Note: the PDK is modified. The flow below ran on ASAP7 with modified .lib files, in which the cells' delays, pin capacitances and power were randomly rescaled. The results are therefore not those of the original ASAP7. The other PDK files (.lef, .gds, wire RC) are unchanged.

===== src/rtl/anapad_pkg.sv =====
// Shared types and helpers for the analog pad-bus sequencers.
package anapad_pkg;

  localparam int unsigned ANAPAD_MAX_REQ = 8;

  typedef enum logic [2:0] {
    ST_IDLE,
    ST_BBM_IN,
    ST_SETTLE,
    ST_GRANTED,
    ST_BBM_OUT
  } anapad_state_e;

  // Lowest index at or above ptr (wrapping at n) whose request is set.
  function automatic int unsigned rr_pick(input logic [ANAPAD_MAX_REQ-1:0] req,
                                          input int unsigned ptr,
                                          input int unsigned n);
    int unsigned idx;
    logic        found;
    rr_pick = ptr;
    found   = 1'b0;
    for (int unsigned k = 0; k < ANAPAD_MAX_REQ; k++) begin
      idx = (ptr + k) % n;
      if (!found && (k < n) && req[idx[2:0]]) begin
        rr_pick = idx;
        found   = 1'b1;
      end
    end
  endfunction

endpackage


===== src/rtl/anapad_rr_arb.sv =====
// Combinational round-robin picker with a registered priority pointer.
module anapad_rr_arb
  import anapad_pkg::*;
#(
  parameter int unsigned NUM_REQ = 4,
  parameter int unsigned OW      = $clog2(NUM_REQ)
) (
  input  logic               clk,
  input  logic               rst_n,
  input  logic [NUM_REQ-1:0] i_req,
  input  logic               i_adv,
  input  logic [OW-1:0]      i_adv_idx,
  output logic               o_any,
  output logic [OW-1:0]      o_pick
);

  logic [OW-1:0]             r_ptr;
  logic [ANAPAD_MAX_REQ-1:0] w_req_ext;

  always_comb begin
    w_req_ext                = '0;
    w_req_ext[NUM_REQ-1:0]   = i_req;
    o_pick = OW'(rr_pick(w_req_ext, 32'(r_ptr), NUM_REQ));
  end

  assign o_any = |i_req;

  // The pointer moves past the index that just released ownership.
  always_ff @(posedge clk or negedge rst_n) begin
    if (!rst_n) begin
      r_ptr <= '0;
    end else if (i_adv) begin
      r_ptr <= (i_adv_idx == OW'(NUM_REQ - 1)) ? '0 : i_adv_idx + OW'(1);
    end
  end

endmodule


===== src/rtl/anapad_mux_ctrl.sv =====
// Pad-bus switch sequencer: break-before-make, settle, grant, optional hold watchdog.
module anapad_mux_ctrl
  import anapad_pkg::*;
#(
  parameter int unsigned NUM_REQ       = 4,
  parameter int unsigned BBM_CYCLES    = 4,
  parameter int unsigned SETTLE_CYCLES = 16,
  parameter int unsigned MAX_HOLD      = 0
) (
  input  logic                       clk,
  input  logic                       rst_n,
  input  logic [NUM_REQ-1:0]         req_i,
  output logic [NUM_REQ-1:0]         sw_en_o,
  output logic [NUM_REQ-1:0]         gnt_o,
  output logic                       busy_o,
  output logic [$clog2(NUM_REQ)-1:0] owner_o,
  output logic                       hold_err_o
);

  localparam int unsigned OW   = $clog2(NUM_REQ);
  localparam int unsigned CM0  = (BBM_CYCLES > SETTLE_CYCLES) ? BBM_CYCLES : SETTLE_CYCLES;
  localparam int unsigned CMAX = (CM0 > MAX_HOLD) ? CM0 : MAX_HOLD;
  localparam int unsigned CW   = $clog2(CMAX + 1);

  localparam logic [CW-1:0] BBM_LD    = CW'(BBM_CYCLES - 1);
  localparam logic [CW-1:0] SETTLE_LD = CW'(SETTLE_CYCLES - 1);
  localparam logic [CW-1:0] HOLD_LD   = CW'((MAX_HOLD > 0) ? (MAX_HOLD - 1) : 0);

  anapad_state_e      r_state;
  logic [CW-1:0]      r_cnt;
  logic [OW-1:0]      r_owner;
  logic [NUM_REQ-1:0] r_sw_en;
  logic [NUM_REQ-1:0] r_gnt;
  logic               r_busy;
  logic               r_hold_err;
  logic [NUM_REQ-1:0] r_needs_drop;

  logic [NUM_REQ-1:0] w_req_elig;
  logic [NUM_REQ-1:0] w_own_oh;
  logic               w_own_req;
  logic               w_hold_exp;
  logic               w_wd;
  logic               w_adv;
  logic               w_any;
  logic [OW-1:0]      w_pick;

  always_comb begin
    w_own_oh          = '0;
    w_own_oh[r_owner] = 1'b1;
    w_own_req         = req_i[r_owner];
    w_req_elig        = req_i & ~r_needs_drop;
    w_hold_exp        = (MAX_HOLD != 0) && (r_cnt == '0);
    w_wd              = (r_state == ST_GRANTED) && w_own_req && w_hold_exp;
    w_adv             = (r_state == ST_GRANTED) && (!w_own_req || w_hold_exp);
  end

  anapad_rr_arb #(
    .NUM_REQ (NUM_REQ),
    .OW      (OW)
  ) u_arb (
    .clk       (clk),
    .rst_n     (rst_n),
    .i_req     (w_req_elig),
    .i_adv     (w_adv),
    .i_adv_idx (r_owner),
    .o_any     (w_any),
    .o_pick    (w_pick)
  );

  always_ff @(posedge clk or negedge rst_n) begin
    if (!rst_n) begin
      r_state      <= ST_IDLE;
      r_cnt        <= '0;
      r_owner      <= '0;
      r_sw_en      <= '0;
      r_gnt        <= '0;
      r_busy       <= 1'b0;
      r_hold_err   <= 1'b0;
      r_needs_drop <= '0;
    end else begin
      r_hold_err   <= w_wd;
      // A watchdog-preempted requester is masked until it lowers its request.
      r_needs_drop <= (r_needs_drop & req_i) | (w_wd ? w_own_oh : '0);
      case (r_state)
        ST_IDLE: begin
          if (w_any) begin
            r_owner <= w_pick;
            r_cnt   <= BBM_LD;
            r_busy  <= 1'b1;
            r_state <= ST_BBM_IN;
          end
        end
        ST_BBM_IN: begin
          if (!w_own_req) begin
            r_cnt   <= BBM_LD;
            r_state <= ST_BBM_OUT;
          end else if (r_cnt == '0) begin
            r_sw_en <= w_own_oh;
            r_cnt   <= SETTLE_LD;
            r_state <= ST_SETTLE;
          end else begin
            r_cnt <= r_cnt - CW'(1);
          end
        end
        ST_SETTLE: begin
          if (!w_own_req) begin
            r_sw_en <= '0;
            r_cnt   <= BBM_LD;
            r_state <= ST_BBM_OUT;
          end else if (r_cnt == '0) begin
            r_gnt   <= w_own_oh;
            r_cnt   <= HOLD_LD;
            r_state <= ST_GRANTED;
          end else begin
            r_cnt <= r_cnt - CW'(1);
          end
        end
        ST_GRANTED: begin
          if (w_adv) begin
            r_sw_en <= '0;
            r_gnt   <= '0;
            r_cnt   <= BBM_LD;
            r_state <= ST_BBM_OUT;
          end else if (MAX_HOLD != 0) begin
            r_cnt <= r_cnt - CW'(1);
          end
        end
        ST_BBM_OUT: begin
          if (r_cnt == '0) begin
            r_busy  <= 1'b0;
            r_state <= ST_IDLE;
          end else begin
            r_cnt <= r_cnt - CW'(1);
          end
        end
        default: begin
          r_sw_en <= '0;
          r_gnt   <= '0;
          r_busy  <= 1'b0;
          r_state <= ST_IDLE;
        end
      endcase
    end
  end

  assign sw_en_o    = r_sw_en;
  assign gnt_o      = r_gnt;
  assign busy_o     = r_busy;
  assign owner_o    = r_owner;
  assign hold_err_o = r_hold_err;

endmodule


===== config.mk =====
export PLATFORM = asap7
export DESIGN_NAME = anapad_mux_ctrl
export DESIGN_NICKNAME = d
export VERILOG_FILES = /design/src/rtl/anapad_pkg.sv /design/src/rtl/anapad_rr_arb.sv /design/src/rtl/anapad_mux_ctrl.sv
export SDC_FILE = /design/constraint.sdc
export NUM_CORES = 1
export LEC_CHECK = 0
export BUFFER_PORTS_ARGS = -buffer_cell BUFx4_ASAP7_75t_R
export CORE_UTILIZATION = 30
export CORNER = TC
export CTS_BUF_LIST = BUFx4_ASAP7_75t_R
export DETAILED_ROUTE_END_ITERATION = 8
export GPL_TIMING_DRIVEN = 0
export PLACE_DENSITY = 0.61
export SLEW_MARGIN = 25
export SYNTH_ARGS = -nofsm -noshare
export SYNTH_HDL_FRONTEND = slang
export SYNTH_HIERARCHICAL = 1
export SYNTH_MINIMUM_KEEP_SIZE = 0
export SYNTH_SLANG_ARGS = --single-unit
export TC_NLDM_LIB_FILES = /design/modified/asap7sc7p5t_AO_RVT_TT_nldm_211120.lib /design/modified/asap7sc7p5t_INVBUF_RVT_TT_nldm_220122.lib /design/modified/asap7sc7p5t_OA_RVT_TT_nldm_211120.lib /design/modified/asap7sc7p5t_SIMPLE_RVT_TT_nldm_211120.lib /design/modified/asap7sc7p5t_SEQ_RVT_TT_nldm_220123.lib

===== constraint.sdc =====
# times in ps, capacitances in fF
create_clock -name clk -period 385 [get_ports clk]
set_input_delay 0 -clock clk [delete_from_list [all_inputs] [get_ports clk]]
set_output_delay 0 -clock clk [all_outputs]
set_load 2 [all_outputs]

===== asap7_excerpts/config.mk =====
# Excerpt of asap7/config.mk
# A value set with ?= is a default, which the design's own settings replace.
export DONT_USE_CELLS          = *x1p*_ASAP7* *xp*_ASAP7*
export DONT_USE_CELLS          += SDF* ICG*
export IO_PLACER_H             ?= M4
export IO_PLACER_V             ?= M5
export MIN_ROUTING_LAYER       ?= M2
export MIN_CLK_ROUTING_LAYER   ?= M4
export MAX_ROUTING_LAYER       ?= M7

===== asap7_excerpts/tech.lef =====
# Excerpt of asap7/lef/asap7_tech_1x_201209.lef
LAYER M2
  TYPE ROUTING ;
  DIRECTION HORIZONTAL ;
  WIDTH 0.018 ;
  PITCH 0.045 0.036 ;
END M2
LAYER M3
  TYPE ROUTING ;
  DIRECTION VERTICAL ;
  PITCH 0.036 ;
  WIDTH 0.018 ;
END M3
LAYER M4
  TYPE ROUTING ;
  DIRECTION HORIZONTAL ;
  PITCH 0.048 ;
  WIDTH 0.024 ;
END M4
LAYER M5
  TYPE ROUTING ;
  DIRECTION VERTICAL ;
  PITCH 0.048 ;
  WIDTH 0.024 ;
END M5
LAYER M6
  TYPE ROUTING ;
  DIRECTION HORIZONTAL ;
  PITCH 0.064 ;
  WIDTH 0.032 ;
END M6
LAYER M7
  TYPE ROUTING ;
  DIRECTION VERTICAL ;
  PITCH 0.064 ;
  WIDTH 0.032 ;
  TYPE ROUTING ;
  DIRECTION VERTICAL ;
END M7
# Excerpt of asap7/lef/asap7sc7p5t_28_R_1x_220121a.lef
SITE asap7sc7p5t
  CLASS CORE ;
  SIZE 0.054 BY 0.270 ;
END asap7sc7p5t

===== asap7_excerpts/setRC.tcl =====
# Excerpt of asap7/setRC.tcl
# kohm/um and fF/um, for estimates until the routed wires are extracted.
set_layer_rc -layer M2 -resistance 4.62311E-02 -capacitance 1.84542E-01
set_layer_rc -layer M3 -resistance 3.63251E-02 -capacitance 1.53955E-01
set_layer_rc -layer M4 -resistance 2.03083E-02 -capacitance 1.89434E-01
set_layer_rc -layer M5 -resistance 1.93005E-02 -capacitance 1.71593E-01
set_layer_rc -layer M6 -resistance 1.18619E-02 -capacitance 1.76146E-01
set_layer_rc -layer M7 -resistance 1.25311E-02 -capacitance 1.47030E-01
set_wire_rc -signal -resistance 3.23151E-02 -capacitance 1.73323E-01
set_wire_rc -clock -resistance 5.13971E-02 -capacitance 1.44549E-01

===== asap7_excerpts/modified/cells.lib =====
/* modified .lib: these are not the original PDK's values */
/* Excerpt of the modified library that the flow read. Cells: for some kinds of gate, the type with
   the most instances after synthesis. It also covers part of the worst setup path after layout.
   Some of that path's arcs have their delay table, with only the index points near the path's slews
   and loads. Where several tables fit an arc's edges, the slowest sets its delay; tables that set
   no delay on this path are left out. The other tables are samples, cut to their first index
   points. All files have the units and conditions of the first. Other cells, attributes and tables
   are omitted. */
/* /design/modified/asap7sc7p5t_AO_RVT_TT_nldm_211120.lib (modified) */
library (asap7sc7p5t_AO_RVT_TT_nldm_211120) {
  delay_model : table_lookup;
  capacitive_load_unit (1,ff);
  leakage_power_unit : "1pW";
  time_unit : "1ps";
  voltage_unit : "1V";
  nom_voltage : 0.7;
  lu_table_template (delay_template_7x7_x1) {
    variable_1 : input_net_transition;
    variable_2 : total_output_net_capacitance;
  }
  cell (AO21x1_ASAP7_75t_R) {
    area : 0.08748;
    leakage_power () {
      value : 158.946;
    }
    pin (Y) {
      direction : output;
      function : "(A1 * A2) + (B)";
    }
    pin (A1) {
      direction : input;
      capacitance : 0.467061;
      rise_capacitance : 0.467061;
      fall_capacitance : 0.459882;
    }
    pin (A2) {
      direction : input;
      capacitance : 0.478817;
      rise_capacitance : 0.478817;
      fall_capacitance : 0.478472;
    }
    pin (B) {
      direction : input;
      capacitance : 0.479419;
      rise_capacitance : 0.474188;
      fall_capacitance : 0.479419;
    }
  }
  cell (AO221x2_ASAP7_75t_R) {
    area : 0.16038;
    pin (Y) {
      direction : output;
      function : "(A1 * A2) + (B1 * B2) + (C)";
      timing () {
        related_pin : "C";
        timing_sense : positive_unate;
        timing_type : combinational;
        when : "(A1 * !A2 * !B1 * !B2)";
        cell_rise (delay_template_7x7_x1) {
          index_1 ("10, 20, 40");
          index_2 ("1.44, 2.88, 5.76, 11.52");
          values ( \
            "25.338, 29.3384, 36.3544, 49.5319", \
            "29.336, 33.307, 40.3201, 53.5091", \
            "36.4897, 40.5081, 47.5398, 60.7286" \
          );
        }
      }
    }
    pin (A1) {
      direction : input;
      capacitance : 0.395934;
      rise_capacitance : 0.390093;
      fall_capacitance : 0.395934;
    }
    pin (A2) {
      direction : input;
      capacitance : 0.367193;
      rise_capacitance : 0.365522;
      fall_capacitance : 0.367193;
    }
    pin (B1) {
      direction : input;
      capacitance : 0.43475;
      rise_capacitance : 0.434591;
      fall_capacitance : 0.43475;
    }
    pin (B2) {
      direction : input;
      capacitance : 0.407161;
      rise_capacitance : 0.407161;
      fall_capacitance : 0.402532;
    }
    pin (C) {
      direction : input;
      capacitance : 0.404278;
      rise_capacitance : 0.398754;
      fall_capacitance : 0.404278;
    }
  }
}
/* /design/modified/asap7sc7p5t_INVBUF_RVT_TT_nldm_220122.lib (modified) */
library (asap7sc7p5t_INVBUF_RVT_TT_nldm_211120) {
  lu_table_template (delay_template_7x7_x1) {
    variable_1 : input_net_transition;
    variable_2 : total_output_net_capacitance;
  }
  power_lut_template (power_template_7x7_x1) {
    variable_1 : input_transition_time;
    variable_2 : total_output_net_capacitance;
  }
  cell (BUFx6f_ASAP7_75t_R) {
    area : 0.1458;
    leakage_power () {
      value : 462.477;
    }
    pin (Y) {
      direction : output;
      function : "A";
      timing () {
        related_pin : "A";
        timing_sense : positive_unate;
        timing_type : combinational;
        cell_fall (delay_template_7x7_x1) {
          index_1 ("10, 20, 40");
          index_2 ("2.88, 5.76");
          values ( \
            "21.9304, 24.7209", \
            "26.3629, 29.1138", \
            "33.8194, 36.7069" \
          );
        }
      }
    }
    pin (A) {
      direction : input;
      capacitance : 0.974325;
      rise_capacitance : 0.973369;
      fall_capacitance : 0.974325;
    }
  }
  cell (INVx1_ASAP7_75t_R) {
    area : 0.04374;
    leakage_power () {
      value : 76.2266;
    }
    pin (Y) {
      direction : output;
      function : "!A";
      timing () {
        related_pin : "A";
        timing_sense : negative_unate;
        timing_type : combinational;
        cell_rise (delay_template_7x7_x1) {
          index_1 ("5, 10");
          index_2 ("0.72, 1.44, 2.88");
          values ( \
            "6.69994, 9.54601, 15.1082", \
            "8.43838, 11.2674, 16.7935" \
          );
        }
      }
      internal_power () {
        related_pin : "A";
        rise_power (power_template_7x7_x1) {
          index_1 ("5, 10, 20");
          index_2 ("0.72, 1.44, 2.88");
          values ( \
            "0.159265, 0.163432, 0.166247", \
            "0.15227, 0.156202, 0.157406", \
            "0.149818, 0.152303, 0.157243" \
          );
        }
      }
    }
    pin (A) {
      direction : input;
      capacitance : 0.719116;
      rise_capacitance : 0.719116;
      fall_capacitance : 0.718791;
    }
  }
}
/* /design/modified/asap7sc7p5t_OA_RVT_TT_nldm_211120.lib (modified) */
library (asap7sc7p5t_OA_RVT_TT_nldm_211120) {
  lu_table_template (delay_template_7x7_x1) {
    variable_1 : input_net_transition;
    variable_2 : total_output_net_capacitance;
  }
  cell (OAI21x1_ASAP7_75t_R) {
    area : 0.11664;
    leakage_power () {
      value : 232.541;
    }
    pin (Y) {
      direction : output;
      function : "(!A1 * !A2) + (!B)";
      timing () {
        related_pin : "B";
        timing_sense : negative_unate;
        timing_type : combinational;
        when : "(!A1 * A2)";
        cell_rise (delay_template_7x7_x1) {
          index_1 ("20, 40");
          index_2 ("0.72, 1.44, 2.88");
          values ( \
            "13.3803, 16.3277, 21.1314", \
            "17.799, 21.9981, 28.6143" \
          );
        }
      }
    }
    pin (A1) {
      direction : input;
      capacitance : 1.05678;
      rise_capacitance : 1.05678;
      fall_capacitance : 1.0422;
    }
    pin (A2) {
      direction : input;
      capacitance : 0.904872;
      rise_capacitance : 0.904872;
      fall_capacitance : 0.904801;
    }
    pin (B) {
      direction : input;
      capacitance : 1.18816;
      rise_capacitance : 1.18612;
      fall_capacitance : 1.18816;
    }
  }
}
/* /design/modified/asap7sc7p5t_SIMPLE_RVT_TT_nldm_211120.lib (modified) */
library (asap7sc7p5t_SIMPLE_RVT_TT_nldm_211120) {
  lu_table_template (delay_template_7x7_x1) {
    variable_1 : input_net_transition;
    variable_2 : total_output_net_capacitance;
  }
  power_lut_template (power_template_7x7_x1) {
    variable_1 : input_transition_time;
    variable_2 : total_output_net_capacitance;
  }
  cell (AND2x2_ASAP7_75t_R) {
    area : 0.08748;
    leakage_power () {
      value : 229.173;
    }
    pin (Y) {
      direction : output;
      function : "(A * B)";
      timing () {
        related_pin : "B";
        timing_sense : positive_unate;
        timing_type : combinational;
        cell_fall (delay_template_7x7_x1) {
          index_1 ("20, 40");
          index_2 ("2.88, 5.76");
          values ( \
            "33.2313, 39.6559", \
            "41.1779, 47.5826" \
          );
        }
      }
    }
    pin (A) {
      direction : input;
      capacitance : 0.367328;
      rise_capacitance : 0.367328;
      fall_capacitance : 0.357278;
    }
    pin (B) {
      direction : input;
      capacitance : 0.400005;
      rise_capacitance : 0.399779;
      fall_capacitance : 0.400005;
    }
  }
  cell (NAND2x1_ASAP7_75t_R) {
    area : 0.08748;
    leakage_power () {
      value : 156.925;
    }
    pin (Y) {
      direction : output;
      function : "(!A) + (!B)";
      timing () {
        related_pin : "A";
        timing_sense : negative_unate;
        timing_type : combinational;
        cell_fall (delay_template_7x7_x1) {
          index_1 ("10, 20, 40");
          index_2 ("0.72, 1.44");
          values ( \
            "11.1035, 13.7852", \
            "13.4022, 16.5575", \
            "16.6602, 20.5495" \
          );
        }
      }
      internal_power () {
        related_pin : "B";
        rise_power (power_template_7x7_x1) {
          index_1 ("5, 10");
          index_2 ("0.72, 1.44");
          values ( \
            "0.213285, 0.221769", \
            "0.204894, 0.211541" \
          );
        }
      }
    }
    pin (A) {
      direction : input;
      capacitance : 1.03969;
      rise_capacitance : 1.03969;
      fall_capacitance : 1.00167;
    }
    pin (B) {
      direction : input;
      capacitance : 1.03985;
      rise_capacitance : 1.03829;
      fall_capacitance : 1.03985;
    }
  }
  cell (NOR2x1_ASAP7_75t_R) {
    area : 0.08748;
    leakage_power () {
      value : 138.686;
    }
    pin (Y) {
      direction : output;
      function : "(!A * !B)";
      timing () {
        related_pin : "A";
        timing_sense : negative_unate;
        timing_type : combinational;
        cell_rise (delay_template_7x7_x1) {
          index_1 ("5, 10, 20");
          index_2 ("0.72, 1.44, 2.88");
          values ( \
            "11.0154, 14.3454, 20.9054", \
            "12.8, 16.1562, 22.7504", \
            "15.6334, 19.3681, 25.9976" \
          );
        }
      }
    }
    pin (A) {
      direction : input;
      capacitance : 1.00136;
      rise_capacitance : 0.963743;
      fall_capacitance : 1.00136;
    }
    pin (B) {
      direction : input;
      capacitance : 1.01718;
      rise_capacitance : 1.01718;
      fall_capacitance : 1.01471;
    }
  }
  cell (OR3x1_ASAP7_75t_R) {
    area : 0.08748;
    leakage_power () {
      value : 162.998;
    }
    pin (Y) {
      direction : output;
      function : "(A) + (B) + (C)";
    }
    pin (A) {
      direction : input;
      capacitance : 0.65066;
      rise_capacitance : 0.65066;
      fall_capacitance : 0.648353;
    }
    pin (B) {
      direction : input;
      capacitance : 0.608368;
      rise_capacitance : 0.595917;
      fall_capacitance : 0.608368;
    }
    pin (C) {
      direction : input;
      capacitance : 0.608683;
      rise_capacitance : 0.59507;
      fall_capacitance : 0.608683;
    }
  }
  cell (OR4x2_ASAP7_75t_R) {
    area : 0.11664;
    pin (Y) {
      direction : output;
      function : "(A) + (B) + (C) + (D)";
      timing () {
        related_pin : "D";
        timing_sense : positive_unate;
        timing_type : combinational;
        cell_fall (delay_template_7x7_x1) {
          index_1 ("10, 20, 40");
          index_2 ("1.44, 2.88");
          values ( \
            "51.5978, 56.8337", \
            "53.6643, 58.8836", \
            "57.3967, 62.6295" \
          );
        }
      }
    }
    pin (A) {
      direction : input;
      capacitance : 0.653677;
      rise_capacitance : 0.653677;
      fall_capacitance : 0.652561;
    }
    pin (B) {
      direction : input;
      capacitance : 0.606735;
      rise_capacitance : 0.593844;
      fall_capacitance : 0.606735;
    }
    pin (C) {
      direction : input;
      capacitance : 0.603156;
      rise_capacitance : 0.59064;
      fall_capacitance : 0.603156;
    }
    pin (D) {
      direction : input;
      capacitance : 0.622312;
      rise_capacitance : 0.608779;
      fall_capacitance : 0.622312;
    }
  }
  cell (TIEHIx1_ASAP7_75t_R) {
    area : 0.04374;
    leakage_power () {
      value : 1.75367;
    }
    pin (H) {
      direction : output;
      function : "1";
    }
  }
  cell (XNOR2x2_ASAP7_75t_R) {
    area : 0.16038;
    leakage_power () {
      value : 418.67;
    }
    pin (Y) {
      direction : output;
      function : "(A * B) + (!A * !B)";
      timing () {
        related_pin : "A";
        timing_sense : positive_unate;
        timing_type : combinational;
        when : "B";
        cell_rise (delay_template_7x7_x1) {
          index_1 ("5, 10");
          index_2 ("1.44, 2.88, 5.76");
          values ( \
            "21.4503, 25.0704, 31.2872", \
            "22.5813, 26.2009, 32.4189" \
          );
        }
      }
    }
    pin (A) {
      direction : input;
      capacitance : 0.807304;
      rise_capacitance : 0.803766;
      fall_capacitance : 0.807304;
    }
    pin (B) {
      direction : input;
      capacitance : 0.780489;
      rise_capacitance : 0.780489;
      fall_capacitance : 0.693689;
    }
  }
}
/* /design/modified/asap7sc7p5t_SEQ_RVT_TT_nldm_220123.lib (modified) */
library (asap7sc7p5t_SEQ_RVT_TT_nldm_220123) {
  lu_table_template (delay_template_7x7) {
    variable_1 : input_net_transition;
    variable_2 : total_output_net_capacitance;
  }
  power_lut_template (passive_power_template_7x1) {
    variable_1 : input_transition_time;
  }
  cell (DFFASRHQNx1_ASAP7_75t_R) {
    area : 0.37908;
    leakage_power () {
      value : 398.206;
    }
    pin (QN) {
      direction : output;
      function : "IQN";
      timing () {
        related_pin : "CLK";
        timing_sense : non_unate;
        timing_type : rising_edge;
        cell_fall (delay_template_7x7) {
          index_1 ("10, 20, 40, 80");
          index_2 ("0.72, 1.44");
          values ( \
            "85.3639, 94.5755", \
            "90.6686, 99.8827", \
            "99.6083, 108.833", \
            "112.563, 121.818" \
          );
        }
      }
    }
    pin (CLK) {
      direction : input;
      capacitance : 0.41198;
      rise_capacitance : 0.41198;
      fall_capacitance : 0.410375;
      internal_power () {
        when : "(!D * !RESETN * !SETN * !QN)";
        rise_power (passive_power_template_7x1) {
          index_1 ("5, 10, 20");
          values ( \
            "0.38717, 0.382957, 0.375881" \
          );
        }
      }
    }
    pin (D) {
      direction : input;
      capacitance : 0.499894;
      rise_capacitance : 0.499894;
      fall_capacitance : 0.497292;
    }
    pin (RESETN) {
      direction : input;
      capacitance : 0.658413;
      rise_capacitance : 0.658413;
      fall_capacitance : 0.656218;
    }
    pin (SETN) {
      direction : input;
      capacitance : 0.960711;
      rise_capacitance : 0.958744;
      fall_capacitance : 0.960711;
    }
    ff (IQN,IQNN) {
      clear : "!SETN";
      clocked_on : "CLK";
      next_state : "!D";
      preset : "!RESETN";
    }
  }
}

# results with the modified .lib
# Use of the excerpt's cells after synthesis
# synth_cells_by_type
cell	count	total_area_um2
INVx1	27	1.181
DFFASRHQNx1	25	9.477
NAND2x1	17	1.487
AO21x1	13	1.137
AND2x2	11	0.962
OAI21x1	9	1.050
NOR2x1	8	0.700
OR3x1	7	0.612
BUFx6f	5	0.729
AO221x2	2	0.321
TIEHIx1	2	0.087
XNOR2x2	1	0.160
OR4x2	1	0.117
other types (20)	52	5.570
total	180	23.590

# Worst setup path after layout, arc by arc
# Loads are pin plus wire capacitance. Wire resistance can move a delay away from a plain table lookup.
# layout_launch
path_type	reg2reg
launch_clk_at_ps	67.2
# layout_path_arcs
cell	pins	edges	input_wire_delay_ps	input_transition_ps	load_cap_fF	cell_delay_ps	t_out_ps
DFFASRHQNx1	CLK -> QN	rise -> fall	0.0	33.0	1.02	100.4	167.6
AND2x2	B -> Y	fall -> fall	0.0	37.3	3.79	41.8	209.4
OR4x2	D -> Y	fall -> fall	0.8	22.9	2.24	56.9	267.2
OR4x1	D -> Y	fall -> fall	0.4	22.6	1.32	48.1	315.7
OAI21x1	B -> Y	fall -> rise	0.1	21.0	1.06	15.0	330.9
AO221x2	C -> Y	rise -> rise	0.1	33.2	3.72	39.9	370.8
NAND2x1	A -> Y	rise -> fall	0.4	29.5	0.44	13.6	384.8
OA211x2	C -> Y	fall -> fall	0.0	11.3	0.99	50.3	435.2
BUFx6f	A -> Y	fall -> fall	0.0	18.2	0.57	23.4	458.6
# layout_capture
t_arrival_ps	458.6
required_ps	453.8
path_slack_ps	-4.8

# results with the modified .lib
==> reports/summary.log <==
[logic_synthesis] number of distinct library cells after synthesis 33
[sta] largest clock skew in the final design 3.81 ps
[global_routing] GRT Resource Usage Total 4.76%
[finish] area added between synthesis and finish 35.4%
[route] DRT Pass-1 Iters 3
[flow_run] max-capacitance violation count 0
[floorplan] Die Span X 10.9 um
[finish] diode count 0
[floorplan] y dimension of the die 10.9 um
[floorplan] initial core utilization 31.0%
[clocking] clock buffer count from CTS 3
[finish] final design area excluding fillers 31.9 um^2
[setup_path] startpoint class of the critical path register
[clocking] clock tree from TritonCTS built
[sta] share of the cycle needed by the critical path after routing 101%
[sta] Max transition margin 60.9%
[logic_synthesis] biggest area contributors in the synthesized netlist DFFASRHQNx1, NAND2x1, INVx1
[sta] final hold violation count 0
[sta] Slew @ Worst Pin 125 ps
[pwr] Int Pwr 302 uW
[outcome] outcome finished with violations
[route] wire per inst 1.42 um
[pwr] net switching fraction of the power 34.8%
[placed_design] IO Port Bufs 16
[logic_synthesis] synthesized area 23.6 um^2
[logic_synthesis] cell accounting for the most synthesized area DFFASRHQNx1
[global_routing] overall overflow remaining after global route 0
[route] Routed Antenna Nets 0
[floorplan] Die Outline Area 118 um^2
[sta] FMAX 2570 MHz
[worst_hold_path] startpoint of the tightest hold check path req_i[1]
[pwr] total power divided by cell area 14500 nW/um^2
[finish] share of final-layout standard cells stronger than drive strength 1 41.4%
[clocking] insertion delay to the later sink of the worst-skew pair 67 ps
[placed_design] Placement Cell Area 28.1 um^2
[setup_path] Critical-path top delay cell DFFASRHQNx1
[route] total vias in the final route 1832
[global_routing] first-pass GRT wire length 743 um
[clocking] clock slew at the register clock pins of the worst setup and hold paths 33 ps
[sta] Min Hold Slack 1.85 ps
[setup_path] cell-by-cell listing of the critical path AND2x2 > OR4x2 > OR4x1 > OAI21x1 > AO221x2 > NAND2x1 > OA211x2 > BUFx6f
[placed_design] detailed placer's ending HPWL 322 um
[logic_synthesis] number of standard cells after synthesis 180
[floorplan] number of top-level design ports 18
[setup_path] highest net fanout along the worst path 5
[placed_design] Routability Congestion 0.484
[finish] final-layout fill cell count 418
[route] Remaining DRCs 0
[sta] min cycle time layout 390 ps
[finish] most common library cell in the layout ignoring fill and taps INVx1
[setup_path] classification of the worst setup path reg -> reg
[route] routed vias/inst 5.64
[pwr] Power Total 464 uW
[logic_synthesis] fraction of synthesized cell area taken by the top area cell type 40.2%
[sta] # setup viols final 1
[logic_synthesis] number of warnings issued by yosys 33
[setup_path] largest stage delay on the critical path 100 ps
[floorplan] CORE AREA 76.0 um^2
[floorplan] Cell Rows 32
[clocking] number of buffers on the longest clock path 2
[route] number of DRC violations after detailed-routing iteration 0 59
[setup_path] required time of the critical path 454 ps
[sta] unrepaired setup endpoints after global routing yes
[clocking] CTS H-tree lvls 1
[logic_synthesis] syn_area_per_cell 0.131 um^2
[pwr] proportion of power drawn by the clock network 8.5%
[clocking] Clock Sinks 25
[logic_synthesis] portion of the post-synthesis area used by sequential elements 40.2%
[route] total length of routed wires 462 um
[pwr] total leakage power 35.4 nW
[sta] Setup TNS -4.76 ps
[sta] final critical-path setup slack -4.76 ps
[pwr] portion of total power attributed to combinational logic 59.6%
[setup_path] CP arrival 459 ps
[setup_path] worst reg2reg startpoint r_needs_drop[3]$_DFF_PN0_
[pwr] Sequential Power Share 31.9%
[pwr] Peak supply drop 2820 uV
[logic_synthesis] number of synthesized register bits 25
[setup_path] crit end category register
[global_routing] maximum number of pins on one net before global-route repair 26
[finish] commonest non-fill, non-tap cells in the layout INVx1, DFFASRHQNx1, TIEHIx1
[worst_hold_path] min-delay worst type in -> reg
[clocking] cell at the root of the clock tree BUFx4
[finish] count of nets after finishing 268
[pwr] net switching power of the design 162 uW
[global_routing] via count of the first global-routing pass 1685
[outcome] failing checks negative setup slack
[setup_path] critical path launch point r_needs_drop[3]$_DFF_PN0_
[sta] final count of pins violating max slew 0
-- worst max-delay path: cells and delay by family (launching register included) --
| kind | cells | cell delay, ps |
|---|---|---|
| buffers and inverters | 1 | 23 |
| DFF | 1 | 100 |
| and+or+nand+nor | 4 | 160 |
| AOI/OAI and AO/OA | 3 | 105 |
-- flip-flops by register name (all words and copies together) (netlist names) --
signal,flops
busy_o,1
r_cnt,5
r_state,3
gnt_o,4
owner_o,2
u_arb/r_ptr,2
sw_en_o,4
r_needs_drop,4
-- routing by layer --
metal	vias to the layer above	track usage [%]	wire length (um)
M1	740	-	-
M2	1001	11.0	191
M3	74	9.08	226
M4	17	1.34	27
M5	0	1.88	16
M6	0	0	0
M7	-	0	0
-- cell families (layout without fill, tap and decap cells) --
kind of cell / count (synthesis) / in the layout / synth area share (%)
compound gates: 50 / 50 / 24.2
xor+xnor: 1 / 1 / 0.680
buf+inv: 40 / 98 / 10.5
flops: 25 / 25 / 40.2
other cells: 3 / 26 / 0.556
simple gates: 61 / 61 / 23.9
-- cell type report --
type	count	area, um^2	share of cell area (%)
plain buffers	10	1.09	3.42
clock buffers	3	0.306	0.959
clock inverters	1	0.0583	0.183
inverters	30	1.39	4.34
multi-input cells	112	11.8	37.0
flip-flops and latches	25	9.48	29.7
well taps	64	1.87	5.84
tie cells	26	1.14	3.56
repair buffers	54	4.80	15.0
-- per-stage QoR --
step | instances | worst slack, ps | utilization (%)
floorplan | 203 | -1.92 | -
global placement | 283 | -19.6 | 36.9
detailed placement | 283 | -20.3 | 36.9
CTS | 315 | -0.232 | 40.8
global route | 325 | -12.9 | 42.0
finish | 325 | -4.76 | 42.0
-- worst paths after layout --
check	depth (start not counted)	slack, ps	endpoint
setup reg to reg	8	-5	r_cnt[0]$_DFFE_PN0P_
hold reg to reg	1	88	sw_en_o[1]$_DFFE_PN0P_
hold / removal	5	2	r_needs_drop[1]$_DFF_PN0_
max in group asynchronous	5	334	r_state[1]$_DFFE_PN0P_
setup / recovery	8	-5	r_cnt[0]$_DFFE_PN0P_
min in group asynchronous	5	13	r_needs_drop[1]$_DFF_PN0_
-- power groups by stage --
stage / clock (mW) / sequential, mW / combinational [mW]
floorplan: 0 / 0.149 / 0.203
global placement: 0 / 0.151 / 0.245
detailed placement: 0 / 0.151 / 0.245
CTS: 0.0412 / 0.148 / 0.267
global route: 0.0436 / 0.149 / 0.289
finish: 0.0397 / 0.148 / 0.276
-- Yosys cell counts --
cell type,instances
INVx4,1
NOR2x1,8
TIEHIx1,2
INVx1,27
OA21x2,9
AO22x1,2
BUFx6f,5
OR5x1,4
DFFASRHQNx1,25
OR3x2,2
AO21x1,13
NAND2x1,17
OAI21x1,9
AND5x1,1
AND2x2,11
AO221x1,1
TIELOx1,1
AO221x2,2
INVx2,2
AND3x1,2
OA211x2,3
AOI21x1,2
BUFx2,5
XNOR2x2,1
NAND2x2,1
AOI221x1,1
OAI22x1,5
OR3x1,7
OR2x2,4
AO32x1,3
OR4x2,1
AND4x1,2
OR4x1,1
-- what timing repair did --
action,CTS,global route
hold endpoints to repair,29,0
setup buffers,13,10
hold buffers,15,0
pin swaps,5,10
gates resized for setup,4,0
endpoints found under the setup margin,4,7
Note: power is estimated with default switching activity, not from simulation.
